This run uses the ASAP7 PDK with modified .lib files. The gates' delay, capacitance and power values were changed, so the results differ from those of the original ASAP7. The other PDK files (.lef, .gds, wire RC) are unchanged.

[config.mk]
export PLATFORM = asap7
export DESIGN_NAME = seg7_scan_driver
export DESIGN_NICKNAME = d
export VERILOG_FILES = /design/src/rtl/seg7_pkg.sv /design/src/rtl/seg7_hex_encoder.sv /design/src/rtl/seg7_scan_driver.sv
export SDC_FILE = /design/constraint.sdc
export NUM_CORES = 1
export LEC_CHECK = 0
export ABC_AREA = 1
export BC_NLDM_LIB_FILES = /design/modified/asap7sc7p5t_AO_RVT_FF_nldm_211120.lib /design/modified/asap7sc7p5t_INVBUF_RVT_FF_nldm_220122.lib /design/modified/asap7sc7p5t_OA_RVT_FF_nldm_211120.lib /design/modified/asap7sc7p5t_SIMPLE_RVT_FF_nldm_211120.lib /design/modified/asap7sc7p5t_SEQ_RVT_FF_nldm_220123.lib
export BUFFER_PORTS_ARGS = -buffer_cell BUFx2_ASAP7_75t_R
export CAP_MARGIN = 20
export CORE_MARGIN = 1
export CORE_UTILIZATION = 45
export CORNER = BC
export CTS_CLUSTER_DIAMETER = 8
export DETAILED_ROUTE_END_ITERATION = 10
export PLACE_DENSITY = 0.66
export SLEW_MARGIN = 5
export SYNTH_ARGS = -nofsm -noshare
export SYNTH_HDL_FRONTEND = slang
export SYNTH_SLANG_ARGS = --single-unit
[constraint.sdc]
# times in ps, capacitances in fF
create_clock -name clk -period 240 [get_ports clk]
set_clock_uncertainty 10 [all_clocks]
set_input_delay 24 -clock clk [delete_from_list [all_inputs] [get_ports clk]]
set_output_delay 24 -clock clk [all_outputs]
set_load 5 [all_outputs]
[src/rtl/seg7_pkg.sv]
// seg7_pkg: shared constants for the multiplexed 7-segment display driver.
//   - Active-low glyph constants SEG_0..SEG_F and SEG_BLANK,
//     bit order seg[6:0] = {middle, top-left, bottom-left, bottom,
//     bottom-right, top-right, top}.
//   - Maximum supported digit count and the digit-index width helper.
package seg7_pkg;

  localparam int unsigned MAX_DIGITS = 8;
  localparam int unsigned NIB_W      = 4;
  localparam int unsigned SEG_W      = 7;

  localparam logic [SEG_W-1:0] SEG_0     = 7'b1000000;
  localparam logic [SEG_W-1:0] SEG_1     = 7'b1111001;
  localparam logic [SEG_W-1:0] SEG_2     = 7'b0100100;
  localparam logic [SEG_W-1:0] SEG_3     = 7'b0110000;
  localparam logic [SEG_W-1:0] SEG_4     = 7'b0011001;
  localparam logic [SEG_W-1:0] SEG_5     = 7'b0010010;
  localparam logic [SEG_W-1:0] SEG_6     = 7'b0000010;
  localparam logic [SEG_W-1:0] SEG_7     = 7'b1111000;
  localparam logic [SEG_W-1:0] SEG_8     = 7'b0000000;
  localparam logic [SEG_W-1:0] SEG_9     = 7'b0010000;
  localparam logic [SEG_W-1:0] SEG_A     = 7'b0001000;
  localparam logic [SEG_W-1:0] SEG_B     = 7'b0000011;
  localparam logic [SEG_W-1:0] SEG_C     = 7'b1000110;
  localparam logic [SEG_W-1:0] SEG_D     = 7'b0100001;
  localparam logic [SEG_W-1:0] SEG_E     = 7'b0000110;
  localparam logic [SEG_W-1:0] SEG_F     = 7'b0001110;
  localparam logic [SEG_W-1:0] SEG_BLANK = 7'b1111111;

  // Width of the digit index; a single-digit display still needs one bit.
  function automatic int unsigned idx_width(input int unsigned n_digits);
    return (n_digits > 1) ? $clog2(n_digits) : 1;
  endfunction

  // True when the digit count is within the supported range.
  function automatic bit digits_ok(input int unsigned n_digits);
    return (n_digits >= 1) && (n_digits <= MAX_DIGITS);
  endfunction

endpackage

[src/rtl/seg7_hex_encoder.sv]
// seg7_hex_encoder: combinational nibble-to-glyph decoder (active low).
//   nibble   in  4  value to render
//   hex_mode in  1  1: A-F render as letters, 0: values above 9 render blank
//   glyph_c  out 7  active-low segment pattern (combinational)
module seg7_hex_encoder
  import seg7_pkg::*;
(
  input  logic [NIB_W-1:0] nibble,
  input  logic             hex_mode,
  output logic [SEG_W-1:0] glyph_c
);

  // Glyph lookup; letters are gated off in decimal mode.
  always_comb begin
    glyph_c = SEG_BLANK;
    case (nibble)
      4'h0: glyph_c = SEG_0;
      4'h1: glyph_c = SEG_1;
      4'h2: glyph_c = SEG_2;
      4'h3: glyph_c = SEG_3;
      4'h4: glyph_c = SEG_4;
      4'h5: glyph_c = SEG_5;
      4'h6: glyph_c = SEG_6;
      4'h7: glyph_c = SEG_7;
      4'h8: glyph_c = SEG_8;
      4'h9: glyph_c = SEG_9;
      4'hA: glyph_c = hex_mode ? SEG_A : SEG_BLANK;
      4'hB: glyph_c = hex_mode ? SEG_B : SEG_BLANK;
      4'hC: glyph_c = hex_mode ? SEG_C : SEG_BLANK;
      4'hD: glyph_c = hex_mode ? SEG_D : SEG_BLANK;
      4'hE: glyph_c = hex_mode ? SEG_E : SEG_BLANK;
      4'hF: glyph_c = hex_mode ? SEG_F : SEG_BLANK;
      default: glyph_c = SEG_BLANK;
    endcase
  end

endmodule

[src/rtl/seg7_scan_driver.sv]
// seg7_scan_driver: time-multiplexed N-digit common-anode 7-segment driver.
//   clk      in  1           system clock
//   rst_n    in  1           synchronous active-low reset
//   value    in  4*N_DIGITS  packed nibbles, digit 0 least significant
//   load     in  1           capture value and dp_in into the shadow registers
//   hex_mode in  1           1: render A-F, 0: values above 9 render blank
//   lz_blank in  1           1: suppress leading zeros
//   dp_in    in  N_DIGITS    decimal point request per digit, active high
//   seg      out 7           segment drive, active low
//   dp       out 1           decimal point drive, active low
//   an       out N_DIGITS    digit enable, active low, one-cold
//   bcd_err  out 1           decimal mode with a shadow nibble above 9
module seg7_scan_driver
  import seg7_pkg::*;
#(
  parameter int unsigned N_DIGITS = 4,
  parameter int unsigned CLK_DIV  = 50000
) (
  input  logic                      clk,
  input  logic                      rst_n,
  input  logic [NIB_W*N_DIGITS-1:0] value,
  input  logic                      load,
  input  logic                      hex_mode,
  input  logic                      lz_blank,
  input  logic [N_DIGITS-1:0]       dp_in,
  output logic [SEG_W-1:0]          seg,
  output logic                      dp,
  output logic [N_DIGITS-1:0]       an,
  output logic                      bcd_err
);

  localparam int unsigned VAL_W = NIB_W * N_DIGITS;
  localparam int unsigned PS_W  = $clog2(CLK_DIV);
  localparam int unsigned IDX_W = idx_width(N_DIGITS);

  if (!digits_ok(N_DIGITS)) begin : g_bad_digits
    $error("seg7_scan_driver: N_DIGITS out of range");
  end
  if (CLK_DIV < 2) begin : g_bad_div
    $error("seg7_scan_driver: CLK_DIV must be at least 2");
  end

  logic [PS_W-1:0]     ps_cnt;
  logic                tick_c;
  logic [IDX_W-1:0]    idx;
  logic [VAL_W-1:0]    val_q;
  logic [N_DIGITS-1:0] dp_q;

  logic [NIB_W-1:0]    nib_c [N_DIGITS];
  logic [N_DIGITS-1:0] lz_mask_c;
  logic                any_gt9_c;
  logic [NIB_W-1:0]    sel_nib_c;
  logic [SEG_W-1:0]    glyph_c;

  // Prescaler: one-cycle tick on terminal count.
  assign tick_c = (ps_cnt == PS_W'(CLK_DIV - 1));

  always_ff @(posedge clk) begin
    if (!rst_n) begin
      ps_cnt <= '0;
    end else if (tick_c) begin
      ps_cnt <= '0;
    end else begin
      ps_cnt <= ps_cnt + PS_W'(1);
    end
  end

  // Digit index advances on tick and wraps after the last digit.
  always_ff @(posedge clk) begin
    if (!rst_n) begin
      idx <= '0;
    end else if (tick_c) begin
      if (idx == IDX_W'(N_DIGITS - 1)) begin
        idx <= '0;
      end else begin
        idx <= idx + IDX_W'(1);
      end
    end
  end

  // Shadow registers: the display only ever reads these.
  always_ff @(posedge clk) begin
    if (!rst_n) begin
      val_q <= '0;
      dp_q  <= '0;
    end else if (load) begin
      val_q <= value;
      dp_q  <= dp_in;
    end
  end

  // Unpack shadow value into per-digit nibbles.
  always_comb begin
    for (int i = 0; i < int'(N_DIGITS); i++) begin
      nib_c[i] = val_q[NIB_W*i +: NIB_W];
    end
  end

  // Leading-zero mask: digit i>0 blanks when it and every digit above it is
  // zero. A nibble above 9 is non-zero, so a decimal-blanked digit still
  // stops the zero run.
  always_comb begin
    logic upper_zero;
    lz_mask_c  = '0;
    upper_zero = 1'b1;
    for (int i = int'(N_DIGITS) - 1; i >= 0; i--) begin
      upper_zero = upper_zero & (nib_c[i] == 4'd0);
      if (i > 0) begin
        lz_mask_c[i] = lz_blank & upper_zero;
      end
    end
  end

  // Any shadow nibble outside the decimal range.
  always_comb begin
    any_gt9_c = 1'b0;
    for (int i = 0; i < int'(N_DIGITS); i++) begin
      if (nib_c[i] > 4'd9) begin
        any_gt9_c = 1'b1;
      end
    end
  end

  assign sel_nib_c = nib_c[idx];

  seg7_hex_encoder u_enc (
    .nibble   (sel_nib_c),
    .hex_mode (hex_mode),
    .glyph_c  (glyph_c)
  );

  // Output registers: glyph, decimal point and anode move together.
  always_ff @(posedge clk) begin
    if (!rst_n) begin
      seg     <= SEG_BLANK;
      dp      <= 1'b1;
      an      <= '1;
      bcd_err <= 1'b0;
    end else begin
      seg     <= lz_mask_c[idx] ? SEG_BLANK : glyph_c;
      dp      <= ~dp_q[idx];
      an      <= ~(N_DIGITS'(1) << idx);
      bcd_err <= ~hex_mode & any_gt9_c;
    end
  end

endmodule

[asap7_excerpts/config.mk]
# Excerpt of asap7/config.mk
# A value set with ?= is a default, which the design's own settings replace.
export DONT_USE_CELLS          = *x1p*_ASAP7* *xp*_ASAP7*
export DONT_USE_CELLS          += SDF* ICG*
export MIN_ROUTING_LAYER       ?= M2
export MIN_CLK_ROUTING_LAYER   ?= M4
export MAX_ROUTING_LAYER       ?= M7
[asap7_excerpts/tech.lef]
# Excerpt of asap7/lef/asap7_tech_1x_201209.lef
LAYER M1
  TYPE ROUTING ;
  DIRECTION VERTICAL ;
  PITCH 0.036 ;
  WIDTH 0.018 ;
END M1
LAYER M2
  TYPE ROUTING ;
  DIRECTION HORIZONTAL ;
  WIDTH 0.018 ;
  PITCH 0.045 0.036 ;
END M2
LAYER M3
  TYPE ROUTING ;
  DIRECTION VERTICAL ;
  PITCH 0.036 ;
  WIDTH 0.018 ;
END M3
LAYER M4
  TYPE ROUTING ;
  DIRECTION HORIZONTAL ;
  PITCH 0.048 ;
  WIDTH 0.024 ;
END M4
LAYER M5
  TYPE ROUTING ;
  DIRECTION VERTICAL ;
  PITCH 0.048 ;
  WIDTH 0.024 ;
END M5
LAYER M6
  TYPE ROUTING ;
  DIRECTION HORIZONTAL ;
  PITCH 0.064 ;
  WIDTH 0.032 ;
END M6
LAYER M7
  TYPE ROUTING ;
  DIRECTION VERTICAL ;
  PITCH 0.064 ;
  WIDTH 0.032 ;
  TYPE ROUTING ;
  DIRECTION VERTICAL ;
END M7
# Excerpt of asap7/lef/asap7sc7p5t_28_R_1x_220121a.lef
SITE asap7sc7p5t
  CLASS CORE ;
  SIZE 0.054 BY 0.270 ;
END asap7sc7p5t
[asap7_excerpts/setRC.tcl]
# Excerpt of asap7/setRC.tcl
# Resistance in kohm and capacitance in fF, per um of wire. Final timing uses extracted values instead.
set_layer_rc -layer M2 -resistance 4.62311E-02 -capacitance 1.84542E-01
set_layer_rc -layer M3 -resistance 3.63251E-02 -capacitance 1.53955E-01
set_layer_rc -layer M4 -resistance 2.03083E-02 -capacitance 1.89434E-01
set_layer_rc -layer M5 -resistance 1.93005E-02 -capacitance 1.71593E-01
set_layer_rc -layer M6 -resistance 1.18619E-02 -capacitance 1.76146E-01
set_layer_rc -layer M7 -resistance 1.25311E-02 -capacitance 1.47030E-01
set_wire_rc -signal -resistance 3.23151E-02 -capacitance 1.73323E-01
set_wire_rc -clock -resistance 5.13971E-02 -capacitance 1.44549E-01
[asap7_excerpts/modified/cells.lib]
/* modified .lib (not the original values) */
/* An excerpt, not the whole library; the values are the modified ones that the flow read. Cells:
   for some kinds of gate, the type with the most instances after synthesis (run 1). Some cells of
   the worst setup path after synthesis (run 1) are included. Delay tables are given for some arcs
   of that path, cut to the rows and columns near its slews and loads. Further tables are examples,
   with their first few index points only. Units and nominal conditions, the same in each file, are
   given once. Everything else is left out. */
/* /design/modified/asap7sc7p5t_AO_RVT_FF_nldm_211120.lib (modified) */
library (asap7sc7p5t_AO_RVT_FF_nldm_211120) {
  delay_model : table_lookup;
  capacitive_load_unit (1,ff);
  leakage_power_unit : "1pW";
  time_unit : "1ps";
  voltage_unit : "1V";
  input_threshold_pct_fall : 50;
  input_threshold_pct_rise : 50;
  nom_voltage : 0.77;
  output_threshold_pct_fall : 50;
  output_threshold_pct_rise : 50;
  slew_lower_threshold_pct_fall : 10;
  slew_lower_threshold_pct_rise : 10;
  slew_upper_threshold_pct_fall : 90;
  slew_upper_threshold_pct_rise : 90;
  lu_table_template (delay_template_7x7_x1) {
    variable_1 : input_net_transition;
    variable_2 : total_output_net_capacitance;
  }
  cell (AO21x1_ASAP7_75t_R) {
    area : 0.08748;
    leakage_power () {
      value : 50.8494;
    }
    pin (Y) {
      direction : output;
      function : "(A1 * A2) + (B)";
    }
    pin (A1) {
      direction : input;
      capacitance : 0.713009;
    }
    pin (A2) {
      direction : input;
      capacitance : 0.729299;
    }
    pin (B) {
      direction : input;
      capacitance : 0.729632;
    }
  }
  cell (AOI21x1_ASAP7_75t_R) {
    area : 0.11664;
    pin (Y) {
      direction : output;
      function : "(!A1 * !B) + (!A2 * !B)";
      timing () {
        related_pin : "A2";
        timing_sense : negative_unate;
        timing_type : combinational;
        cell_rise (delay_template_7x7_x1) {
          index_1 ("5, 10");
          index_2 ("1.44, 2.88, 5.76");
          values ( \
            "6.98408, 9.72293, 15.1333", \
            "7.89047, 10.627, 16.0348" \
          );
        }
      }
    }
    pin (A1) {
      direction : input;
      capacitance : 1.42576;
    }
    pin (A2) {
      direction : input;
      capacitance : 1.25324;
    }
    pin (B) {
      direction : input;
      capacitance : 1.42786;
    }
  }
}
/* /design/modified/asap7sc7p5t_INVBUF_RVT_FF_nldm_220122.lib (modified) */
library (asap7sc7p5t_INVBUF_RVT_FF_nldm_211120) {
  lu_table_template (delay_template_7x7_x1) {
    variable_1 : input_net_transition;
    variable_2 : total_output_net_capacitance;
  }
  cell (BUFx2_ASAP7_75t_R) {
    area : 0.0729;
    leakage_power () {
      value : 37.4008;
    }
    pin (Y) {
      direction : output;
      function : "A";
    }
    pin (A) {
      direction : input;
      capacitance : 0.536649;
    }
  }
  cell (BUFx6f_ASAP7_75t_R) {
    area : 0.1458;
    pin (Y) {
      direction : output;
      function : "A";
      timing () {
        related_pin : "A";
        timing_sense : positive_unate;
        timing_type : combinational;
        cell_fall (delay_template_7x7_x1) {
          index_1 ("10, 20, 40");
          index_2 ("5.76, 11.52, 23.04");
          values ( \
            "12.8863, 15.2607, 19.4335", \
            "15.5528, 17.8837, 22.0542", \
            "19.4274, 21.8664, 26.1268" \
          );
        }
      }
    }
    pin (A) {
      direction : input;
      capacitance : 1.23984;
    }
  }
  cell (INVx1_ASAP7_75t_R) {
    area : 0.04374;
    leakage_power () {
      value : 16.6343;
    }
    pin (Y) {
      direction : output;
      function : "!A";
    }
    pin (A) {
      direction : input;
      capacitance : 0.642693;
    }
  }
  cell (INVx3_ASAP7_75t_R) {
    area : 0.0729;
    pin (Y) {
      direction : output;
      function : "!A";
      timing () {
        related_pin : "A";
        timing_sense : negative_unate;
        timing_type : combinational;
        cell_rise (delay_template_7x7_x1) {
          index_1 ("5, 10, 20");
          index_2 ("5.76, 11.52");
          values ( \
            "5.43769, 8.81912", \
            "6.56921, 10.001", \
            "8.59643, 12.2351" \
          );
        }
      }
    }
    pin (A) {
      direction : input;
      capacitance : 1.84188;
    }
  }
}
/* /design/modified/asap7sc7p5t_OA_RVT_FF_nldm_211120.lib (modified) */
library (asap7sc7p5t_OA_RVT_FF_nldm_211120) {
  lu_table_template (delay_template_7x7_x1) {
    variable_1 : input_net_transition;
    variable_2 : total_output_net_capacitance;
  }
  power_lut_template (power_template_7x7_x1) {
    variable_1 : input_transition_time;
    variable_2 : total_output_net_capacitance;
  }
  cell (OA21x2_ASAP7_75t_R) {
    area : 0.10206;
    leakage_power () {
      value : 59.1965;
    }
    pin (Y) {
      direction : output;
      function : "(A1 * B) + (A2 * B)";
      internal_power () {
        related_pin : "B";
        when : "(!A1 * A2)";
        rise_power (power_template_7x7_x1) {
          index_1 ("5, 10, 20");
          index_2 ("1.44, 2.88");
          values ( \
            "0.185724, 0.194319", \
            "0.180677, 0.188702", \
            "0.176609, 0.182351" \
          );
        }
      }
    }
    pin (A1) {
      direction : input;
      capacitance : 0.636908;
    }
    pin (A2) {
      direction : input;
      capacitance : 0.667945;
    }
    pin (B) {
      direction : input;
      capacitance : 0.655411;
    }
  }
  cell (OAI21x1_ASAP7_75t_R) {
    area : 0.11664;
    pin (Y) {
      direction : output;
      function : "(!A1 * !A2) + (!B)";
      timing () {
        related_pin : "A2";
        timing_sense : negative_unate;
        timing_type : combinational;
        cell_rise (delay_template_7x7_x1) {
          index_1 ("5, 10");
          index_2 ("1.44, 2.88, 5.76, 11.52");
          values ( \
            "6.36527, 8.84005, 13.7524, 23.5354", \
            "7.17, 9.65577, 14.5752, 24.3725" \
          );
        }
      }
    }
    pin (A1) {
      direction : input;
      capacitance : 1.27639;
    }
    pin (A2) {
      direction : input;
      capacitance : 1.11129;
    }
    pin (B) {
      direction : input;
      capacitance : 1.42026;
    }
  }
}
/* /design/modified/asap7sc7p5t_SIMPLE_RVT_FF_nldm_211120.lib (modified) */
library (asap7sc7p5t_SIMPLE_RVT_FF_nldm_250407) {
  lu_table_template (delay_template_7x7) {
    variable_1 : input_net_transition;
    variable_2 : total_output_net_capacitance;
  }
  power_lut_template (power_template_7x7) {
    variable_1 : input_transition_time;
    variable_2 : total_output_net_capacitance;
  }
  cell (AND3x1_ASAP7_75t_R) {
    area : 0.08748;
    cell_leakage_power : 45.1376;
    leakage_power () {
      value : 45.1376;
    }
    pin (Y) {
      direction : output;
      function : "(A * B * C)";
      timing () {
        related_pin : "A";
        timing_sense : positive_unate;
        timing_type : combinational;
        cell_rise (delay_template_7x7) {
          index_1 ("5, 10");
          index_2 ("0.72, 1.44, 2.88");
          values ( \
            "11.2241, 13.0483, 16.1632", \
            "12.1189, 13.9329, 17.043" \
          );
        }
      }
    }
    pin (A) {
      direction : input;
      capacitance : 0.581457;
    }
    pin (B) {
      direction : input;
      capacitance : 0.545078;
    }
    pin (C) {
      direction : input;
      capacitance : 0.574421;
    }
  }
  cell (NAND2x1_ASAP7_75t_R) {
    area : 0.08748;
    cell_leakage_power : 47.4648;
    leakage_power () {
      value : 47.4648;
    }
    pin (Y) {
      direction : output;
      function : "(!A) + (!B)";
    }
    pin (A) {
      direction : input;
      capacitance : 1.10056;
    }
    pin (B) {
      direction : input;
      capacitance : 1.10216;
    }
  }
  cell (NAND2x2_ASAP7_75t_R) {
    area : 0.1458;
    pin (Y) {
      direction : output;
      function : "(!A) + (!B)";
      timing () {
        related_pin : "A";
        timing_sense : negative_unate;
        timing_type : combinational;
        cell_rise (delay_template_7x7) {
          index_1 ("10, 20");
          index_2 ("1.44, 2.88");
          values ( \
            "7.38541, 8.98902", \
            "9.65791, 11.5774" \
          );
        }
      }
    }
    pin (A) {
      direction : input;
      capacitance : 2.14107;
    }
    pin (B) {
      direction : input;
      capacitance : 2.2662;
    }
  }
  cell (NOR2x1_ASAP7_75t_R) {
    area : 0.08748;
    cell_leakage_power : 23.3952;
    leakage_power () {
      value : 23.3952;
    }
    pin (Y) {
      direction : output;
      function : "(!A * !B)";
      timing () {
        related_pin : "A";
        timing_sense : negative_unate;
        timing_type : combinational;
        cell_rise (delay_template_7x7) {
          index_1 ("10, 20");
          index_2 ("2.88, 5.76");
          values ( \
            "11.8906, 18.2659", \
            "13.942, 20.3768" \
          );
        }
      }
      internal_power () {
        related_pin : "B";
        rise_power (power_template_7x7) {
          index_1 ("5, 10, 20");
          index_2 ("0.72, 1.44, 2.88");
          values ( \
            "0.804232, 0.822818, 0.837766", \
            "0.783568, 0.798981, 0.819294", \
            "0.779917, 0.787737, 0.800691" \
          );
        }
      }
    }
    pin (A) {
      direction : input;
      capacitance : 1.07855;
    }
    pin (B) {
      direction : input;
      capacitance : 1.09315;
    }
  }
  cell (OR4x1_ASAP7_75t_R) {
    area : 0.10206;
    cell_leakage_power : 28.6818;
    leakage_power () {
      value : 28.6818;
    }
    pin (Y) {
      direction : output;
      function : "(A) + (B) + (C) + (D)";
      timing () {
        related_pin : "A";
        timing_sense : positive_unate;
        timing_type : combinational;
        cell_rise (delay_template_7x7) {
          index_1 ("5, 10");
          index_2 ("0.72, 1.44, 2.88");
          values ( \
            "9.76703, 11.7837, 15.5657", \
            "11.1626, 13.1816, 16.9747" \
          );
        }
      }
    }
    pin (A) {
      direction : input;
      capacitance : 0.558391;
    }
    pin (B) {
      direction : input;
      capacitance : 0.521598;
    }
    pin (C) {
      direction : input;
      capacitance : 0.520484;
    }
    pin (D) {
      direction : input;
      capacitance : 0.535877;
    }
  }
  cell (XOR2x2_ASAP7_75t_R) {
    area : 0.16038;
    cell_leakage_power : 132.485;
    leakage_power () {
      value : 132.485;
    }
    pin (Y) {
      direction : output;
      function : "(A * !B) + (!A * B)";
      timing () {
        related_pin : "A";
        timing_sense : non_unate;
        timing_type : combinational;
        cell_rise (delay_template_7x7) {
          index_1 ("5, 10");
          index_2 ("1.44, 2.88");
          values ( \
            "26.5221, 29.4904", \
            "28.2068, 31.1799" \
          );
        }
      }
    }
    pin (A) {
      direction : input;
      capacitance : 0.816577;
    }
    pin (B) {
      direction : input;
      capacitance : 0.887027;
    }
  }
}
/* /design/modified/asap7sc7p5t_SEQ_RVT_FF_nldm_220123.lib (modified) */
library (asap7sc7p5t_SEQ_RVT_FF_nldm_220123) {
  lu_table_template (delay_template_7x7) {
    variable_1 : input_net_transition;
    variable_2 : total_output_net_capacitance;
  }
  power_lut_template (passive_power_template_7x1) {
    variable_1 : input_transition_time;
  }
  cell (DFFHQNx1_ASAP7_75t_R) {
    area : 0.2916;
    leakage_power () {
      value : 64.8001;
    }
    pin (QN) {
      direction : output;
      function : "IQN";
      timing () {
        related_pin : "CLK";
        timing_sense : non_unate;
        timing_type : rising_edge;
        cell_fall (delay_template_7x7) {
          index_1 ("5, 10, 20");
          index_2 ("0.72, 1.44");
          values ( \
            "20.9436, 23.2629", \
            "21.9349, 24.2561", \
            "23.6996, 26.0215" \
          );
        }
      }
    }
    pin (CLK) {
      direction : input;
      capacitance : 0.53245;
      internal_power () {
        when : "(!D * !QN)";
        fall_power (passive_power_template_7x1) {
          index_1 ("5, 10");
          values ( \
            "0.832129, 0.825412" \
          );
        }
      }
    }
    pin (D) {
      direction : input;
      capacitance : 0.633777;
    }
    ff (IQN,IQNN) {
      clocked_on : "CLK";
      next_state : "!D";
    }
  }
}
Results with the modified .lib:
==> Use of the excerpt's cells after synthesis (run 1) <==
{ "synth_cells_by_type": {"columns": ["cell", "n", "area_um2"], "rows": [
  ["DFFHQNx1", 51, 14.872],
  ["INVx1", 48, 2.100],
  ["NOR2x1", 37, 3.237],
  ["NAND2x1", 30, 2.624],
  ["OA21x2", 29, 2.960],
  ["AND3x1", 24, 2.100],
  ["OAI21x1", 17, 1.983],
  ["AO21x1", 13, 1.137],
  ["NAND2x2", 9, 1.312],
  ["BUFx2", 9, 0.656],
  ["AOI21x1", 6, 0.700],
  ["XOR2x2", 1, 0.160],
  ["BUFx6f", 1, 0.146],
  ["OR4x1", 1, 0.102],
  ["INVx3", 1, 0.073],
  ["types not in the excerpt (11)", 54, 6.328],
  ["total", 331, 40.489]
]} }

==> Worst setup path after synthesis (run 1), arc by arc <==
OpenSTA, ideal clock, no wires.
{ "synth_launch": {"path_type": "reg-to-reg", "launch_clock_arrival_ps": 0.0} }
{ "synth_path_arcs": {"columns": ["cell", "arc", "edges", "input_slew_ps", "fanout", "output_load_fF", "cell_delay_ps"], "rows": [
  ["DFFHQNx1", "CLK to QN", "rise to fall", 0.0, 1, 1.24, 21.6],
  ["BUFx6f", "A to Y", "fall to fall", 10.4, 5, 7.51, 13.7],
  ["INVx3", "A to Y", "fall to rise", 8.4, 10, 10.35, 8.9],
  ["NOR2x1", "B to Y", "rise to fall", 14.8, 1, 1.11, 7.9],
  ["OAI21x1", "A2 to Y", "fall to rise", 9.9, 3, 3.50, 10.7],
  ["NAND2x2", "B to Y", "rise to fall", 17.4, 5, 5.31, 10.0],
  ["NOR2x1", "A to Y", "fall to rise", 13.5, 2, 3.51, 14.0],
  ["NAND2x2", "B to Y", "rise to fall", 20.7, 2, 2.49, 7.5],
  ["AOI21x1", "A2 to Y", "fall to rise", 9.7, 2, 3.31, 11.4],
  ["NOR2x2", "B to Y", "rise to fall", 18.2, 2, 4.34, 11.3],
  ["NAND2x2", "A to Y", "fall to rise", 14.2, 1, 0.63, 7.4]
]} }
{ "synth_capture": {"arrival_time_ps": 124.5, "t_required_ps": 220.2, "setup_slack_ps": 95.6} }

Results with the modified .lib:
==> flow_summary.toml, run 1 <==
[status]
outcome = "finished clean"

[layout]
final-seq-area_um2 = 14.9
final_common_cell = "BUFx2"
drive_above_1_share = 0.405
fillers = 483
final_cell_mix = "79 x BUFx2, 51 x DFFHQNx1, 48 x INVx1"
multi_input_area_um2 = 22.0
antenna_cells = 0
synthToLayoutAreaGrowth_pct = 17.6
fin_cells = 470
finalCoreUtilization = 0.549
nNetsFinal = 427

[floorplan]
std_cell_rows = 34
dieArea_um2 = 132
ios = 38
core_area_um2 = 86.8
start_util = 0.467
die_y_um = 11.5
die_x_um = 11.5

[power]
power.density_nw_per_um2 = 14300
p_total_w = 0.000683
ir_drop_uv = 4340
leakage_nw = 15.5

[synthesis]
synth_top_area_frac = 0.367
syn_nets = 356
synth.avg_cell_area_um2 = 0.122
yosysWarningCount = 1
synth_comb_area_leader = "simple AND/OR/NAND/NOR gates"
synth_area_leaders = "DFFHQNx1 37%, NOR2x1 8.0%, OA21x2 7.3%, NAND2x1 6.5%, AND3x1 5.2%"
syn_inst = 331
synth-seq-area-share = 0.367
synth_xor_xnor_area_share = 0.00396
yosysTopAreaCell = "DFFHQNx1"
yosys.area_share.adder = 0
async_flop_share = 0
synth_flop_cell = "DFFHQNx1"
synth.distinct_cells = 26
synth.cell_area_um2 = 40.5
synth_compound_area_frac = 0.208
synthSimpleGateAreaFrac = 0.332
synth.ff_latch_count = 51

[timing]
finalCritPeriodShare = 0.730
setup_tns_ps = 0
worst_pin_slew_ps = 101
hold_violations = 0
relSlewSlack = 0.683
timing.fmax_ghz = 5.71
min_period_ps = 175
setup_viol = 0
maxSlewViolCount = 0
rsz0062_at_grt = "no"

[global_route]
grt_pass1_vias = 2644
grt_max_degree = 30
groute.usage.overall = 0.0619
grt.overflow.total = 0
grt_pass1_wl_um = 1110

[detailed_routing]
firstDrtPassIters = 4
m2Wirelength_um = 275
vias = 2697
route.m4.wl_um = 32
wl_per_cell_um = 1.35
drt_iter0_markers = 69
wl_m3_um = 304
routed_via_density = 5.74
highest_layer = "M5"
postRouteAntennaNets = 0
drc = 0
wl_um = 634

[setup_path]
startpoint_type = "flip-flop"
worst-r2r-setup-slack_ps = 65
cp_max_fo = 8
cp.arrival_ps = 196
r2r_cells = 10
critPathKind = "flip-flop to flip-flop"
cp-end-kind = "flip-flop"
required_ps = 261
worstReg2RegEnd = "seg[5]$_SDFF_PP1_"
reg2reg_from = "idx[0]$_SDFFE_PN0P_"

[run]
maxCapViolations = 0

[clocking]
tritoncts = "built"
h-tree-depth = 2
root_buffer = "BUFx2"
clock_latency_ps = 37
cts.sinks = 51
clkTransAtPathRegs_ps = 31
cts_max_path_buffers = 2
numCtsBuffers = 5

[placement]
placed_cells = 426
gp_congestion = 0.540
io_buffer_count = 37
dpl.hpwl_um = 485

[hold_path]
hp-class = "input port to flip-flop"
min_to = "val_q[13]$_SDFFE_PN0P_"
hold_depth = 3
holdCritStartpoint = "value[13]"
kinds of logic (layout without fill, tap and decap cells):
logic type      count (synthesis)  count (layout)
xor+xnor                        1               1
simple gates                  136             136
buf+inv                        65             136
flops                          51              51
compound gates                 78              78
cells in the mapped netlist, types with 6 or more instances:
cell type,number
OA211x2,9
BUFx2,9
AO21x1,13
AOI21x1,6
DFFHQNx1,51
OAI21x1,17
OA21x2,29
INVx1,48
AND3x1,24
NOR2x2,9
AND2x2,16
NAND2x1,30
NOR2x1,37
NAND2x2,9
report_power, final:
part	internal (W)	total (W)	switching, W
logic	0.0000591	0.000127	0.0000682
clock network	0.0000570	0.000163	0.000106
registers	0.000382	0.000393	0.0000113
critical path: stages, from the launching register on:
cell      delay [ps]
DFFHQNx1          46
BUFx3             26
NOR2x2             8
OAI21x1            8
NAND2x2           13
AND2x2            17
OAI21x1            9
NAND2x1            9
OAI21x1            5
NAND2x1            5
BUFx2             11
how the worst max path moves through the flow:
stage,startpoint,end,depth (start not counted)
after CTS,idx[0]$_SDFFE_PN0P_,seg[5]$_SDFF_PP1_,10
final,idx[0]$_SDFFE_PN0P_,seg[5]$_SDFF_PP1_,10
after detailed placement,idx[0]$_SDFFE_PN0P_,seg[4]$_SDFF_PP1_,9
after global placement,idx[0]$_SDFFE_PN0P_,seg[4]$_SDFF_PP1_,9
after global routing,idx[0]$_SDFFE_PN0P_,seg[5]$_SDFF_PP1_,10
after floorplan,idx[0]$_SDFFE_PN0P_,seg[4]$_SDFF_PP1_,10
layout make-up:
cell class	count	area share
multi-input combinational	215	0.463
sequential	51	0.312
timing repair buffer	76	0.117
inverter	53	0.0505
tap	68	0.0416
clock buffer	6	0.0144
clock inverter	1	0.00184
state kept, by name, summed over array words and instances, names as in the netlist:
name and cells:
val_q 16, dp 1, bcd_err 1, idx 2, ps_cnt 16, seg 7
dp_q 4, an 4
per-stage QoR:
| stage | worst slack, ps | cell area (um2) | hold WS [ps] |
|---|---|---|---|
| final | 64.8 | 47.6 | 1.09 |
| after detailed placement | 68.8 | 44.2 | 19.8 |
| after global placement | 70.9 | 44.2 | 19.7 |
| after CTS | 65.6 | 47.3 | 0.495 |
| after global routing | 60.0 | 47.6 | 0.232 |
| after floorplan | 95.6 | 40.5 | 17.5 |
metal layers:
layer	GRT usage	vias to the layer above
M1	-	1197
M2	0.144	1406
M3	0.120	70
M4	0.0207	24
M5	0.0168	0
M6	0	0
M7	0	-
timing repair:
item                                   in CTS  in global routing
hold buffers                               33                  4
gates resized for setup                     0                  0
setup buffers                               0                  0
endpoints found under the hold margin      24                  4
Power figures use the tool's default switching activity.
==> run 2: changes to the inputs <==
Settings changed: ABC_AREA 1 to 0, PLACE_DENSITY 0.66 to 0.69.
Clock period 240 ps to 140 ps, I/O delays scaled along.
Results with the modified .lib:
==> flow_summary.toml, run 2 <==
[setup_path]
cp_max_fo = 2
cp.arrival_ps = 217
startpoint_type = "flip-flop"
critPathKind = "flip-flop to flip-flop"
cp-end-kind = "flip-flop"
required_ps = 162

[synthesis]
synth_area_leaders = "DFFHQNx1 42%, NAND2x1 10%, OA211x2 9.6%, AO21x1 5.0%, AND3x1 4.2%"
synth.avg_cell_area_um2 = 0.127
yosysTopAreaCell = "DFFHQNx1"
post-synth-top-count-cell = "DFFHQNx1"
syn_inst = 278
synthSimpleGateAreaFrac = 0.256
synth.cell_area_um2 = 35.3
synth_top_area_frac = 0.421
yosysWarningCount = 1
synthTopCellsByCount = "51 x DFFHQNx1, 42 x NAND2x1, 33 x INVx1, 29 x OA211x2, 20 x AO21x1"
synth_comb_area_leader = "simple AND/OR/NAND/NOR gates"
synth_compound_area_frac = 0.216
synth.distinct_cells = 27
synth_flop_cell = "DFFHQNx1"
synth-seq-area-share = 0.421
syn_nets = 303
synth_xor_xnor_area_share = 0.0227
synth.ff_latch_count = 51
async_flop_share = 0
yosys.area_share.adder = 0.00372

[power]
p_clk_frac = 0.245
sequentialPowerShare = 0.545
comb_power_share = 0.210
ir_drop_uv = 5870
p_int_w = 0.000903
leakage_nw = 17.5
swShare = 0.269
power_switching_w = 0.000333
power.density_nw_per_um2 = 24300

[layout]
final_common_cell = "BUFx2"
drive_above_1_share = 0.537
synthToLayoutAreaGrowth_pct = 44.2
nNetsFinal = 456
top_regs = "ps_cnt (16), val_q (16), seg (7)"
fillers = 361
antenna_cells = 0
fin_area_um2 = 50.9
final_cell_mix = "108 x BUFx2, 51 x DFFHQNx1, 49 x BUFx3"

[global_route]
groute.usage.overall = 0.0771
grt_max_degree = 41
grt_pass1_wl_um = 1230
grt.overflow.total = 0
grt_pass1_vias = 2860

[timing]
timing.fmax_ghz = 5.13
maxSlewViolCount = 0
worst_pin_slew_ps = 41.0
finalCritPeriodShare = 1.39
rsz0062_at_grt = "yes"
min_period_ps = 195
setup_viol = 23
hold_slack_ps = 5.28
setup_slack_ps = -54.9
relSlewSlack = 0.872
hold_violations = 0

[floorplan]
ios = 38
std_cell_rows = 32
die_x_um = 10.9
die_y_um = 10.9
core_area_um2 = 76.0
start_util = 0.464
dieArea_um2 = 118

[placement]
dpl.hpwl_um = 457
gp_congestion = 0.529
io_buffer_count = 37
dpl_cell_area_um2 = 43.5
post-place-ws_ps = -54.2

[status]
violations = "negative setup slack"
outcome = "finished with violations"

[detailed_routing]
vias = 2875
drc = 0
wl_per_cell_um = 1.43
routed_via_density = 5.80
postRouteAntennaNets = 0
wl_um = 711
firstDrtPassIters = 4
drt_iter0_markers = 48

[clocking]
numCtsBuffers = 5
h-tree-depth = 2
cts_max_path_buffers = 2
tritoncts = "built"
clock_latency_ps = 37
root_buffer = "BUFx2"
cts.sinks = 51
clkTransAtPathRegs_ps = 32

[run]
maxCapViolations = 0

[hold_path]
hp-class = "input port to flip-flop"
==> run 2: cell types whose count changed after synthesis, moves of 10 or more <==
cell	before	now
AND2x2	16	6
BUFx2	9	19
INVx1	48	33
NAND2x1	30	42
NOR2x1	37	5
OA211x2	9	29
OA21x2	29	3
==> run 2: metal layers <==
layer	routed length, um	up-vias	track usage
M5	14	0	0.0170
M7	0	-	0
M2	278	1502	0.162
M1	-	1255	-
M4	58	16	0.0318
M3	360	102	0.162
M6	0	0	0
==> run 2: cell type report <==
cell class              count  area, um2  share of cell area
multi-input cells         178       18.4               0.361
repair buffers            162       13.3               0.260
well taps                  64       1.87              0.0367
clock inverters             2      0.437             0.00859
inverters                  33       1.44              0.0284
flip-flops and latches     51       14.9               0.292
clock buffers               6      0.685              0.0135
==> run 2: repair_timing <==
item / CTS / global route
resized for setup: 7 / 1
setup buffers: 7 / 2
cloned: 4 / 0
endpoints found under the setup margin: 23 / 23
pin swaps: 11 / 5
hold buffers: 64 / 1
hold endpoints to repair: 43 / 1
==> run 2: power groups by stage <==
stage / clock (W) / sequential [W] / combinational (W)
3_5_place_dp: 0 / 0.000697 / 0.000208
2_1_floorplan: 0 / 0.000700 / 0.000153
5_1_grt: 0.000324 / 0.000675 / 0.000270
4_1_cts: 0.000308 / 0.000673 / 0.000256
6_report: 0.000303 / 0.000673 / 0.000259
3_3_place_gp: 0 / 0.000696 / 0.000206
==> run 2: kinds of logic (layout without fill, tap and decap cells) <==
| family | count (synthesis) | count (layout) |
|---|---|---|
| adders and majority gates | 1 | 1 |
| DFF | 51 | 51 |
| xor gates and xnor gates | 5 | 5 |
| and+or+nand+nor | 100 | 102 |
| buffers and inverters | 52 | 203 |
| AOI/OAI and AO/OA | 69 | 70 |
==> run 2: path summary, 6_finish.rpt <==
path | endpoint | slack, ps | start | depth (start not counted)
min | seg[0]$_SDFF_PP1_ | 5 | hex_mode | 5
min reg2reg | ps_cnt[8]$_SDFF_PP0_ | 22 | ps_cnt[8]$_SDFF_PP0_ | 2
max reg2reg | ps_cnt[15]$_SDFF_PP0_ | -55 | ps_cnt[4]$_SDFF_PP0_ | 6
max | ps_cnt[15]$_SDFF_PP0_ | -55 | ps_cnt[4]$_SDFF_PP0_ | 6
==> run 2: metrics by stage <==
stage,std cells,TNS [ps],total power [W],utilization
floorplan,278,-619,0.000853,-
global placement,411,-684,0.000903,0.572
detailed placement,411,-714,0.000905,0.572
CTS,494,-662,0.00124,0.667
global route,496,-742,0.00127,0.669
finish,496,-642,0.00124,0.669
==> run 2: critical path, cell delays in order (launching register included) <==
cell and delay [ps]:
DFFHQNx1 27, OR5x1 35, OR5x1 29, OR5x1 29, OR3x1 23, XOR2x2 27
AND2x2 10
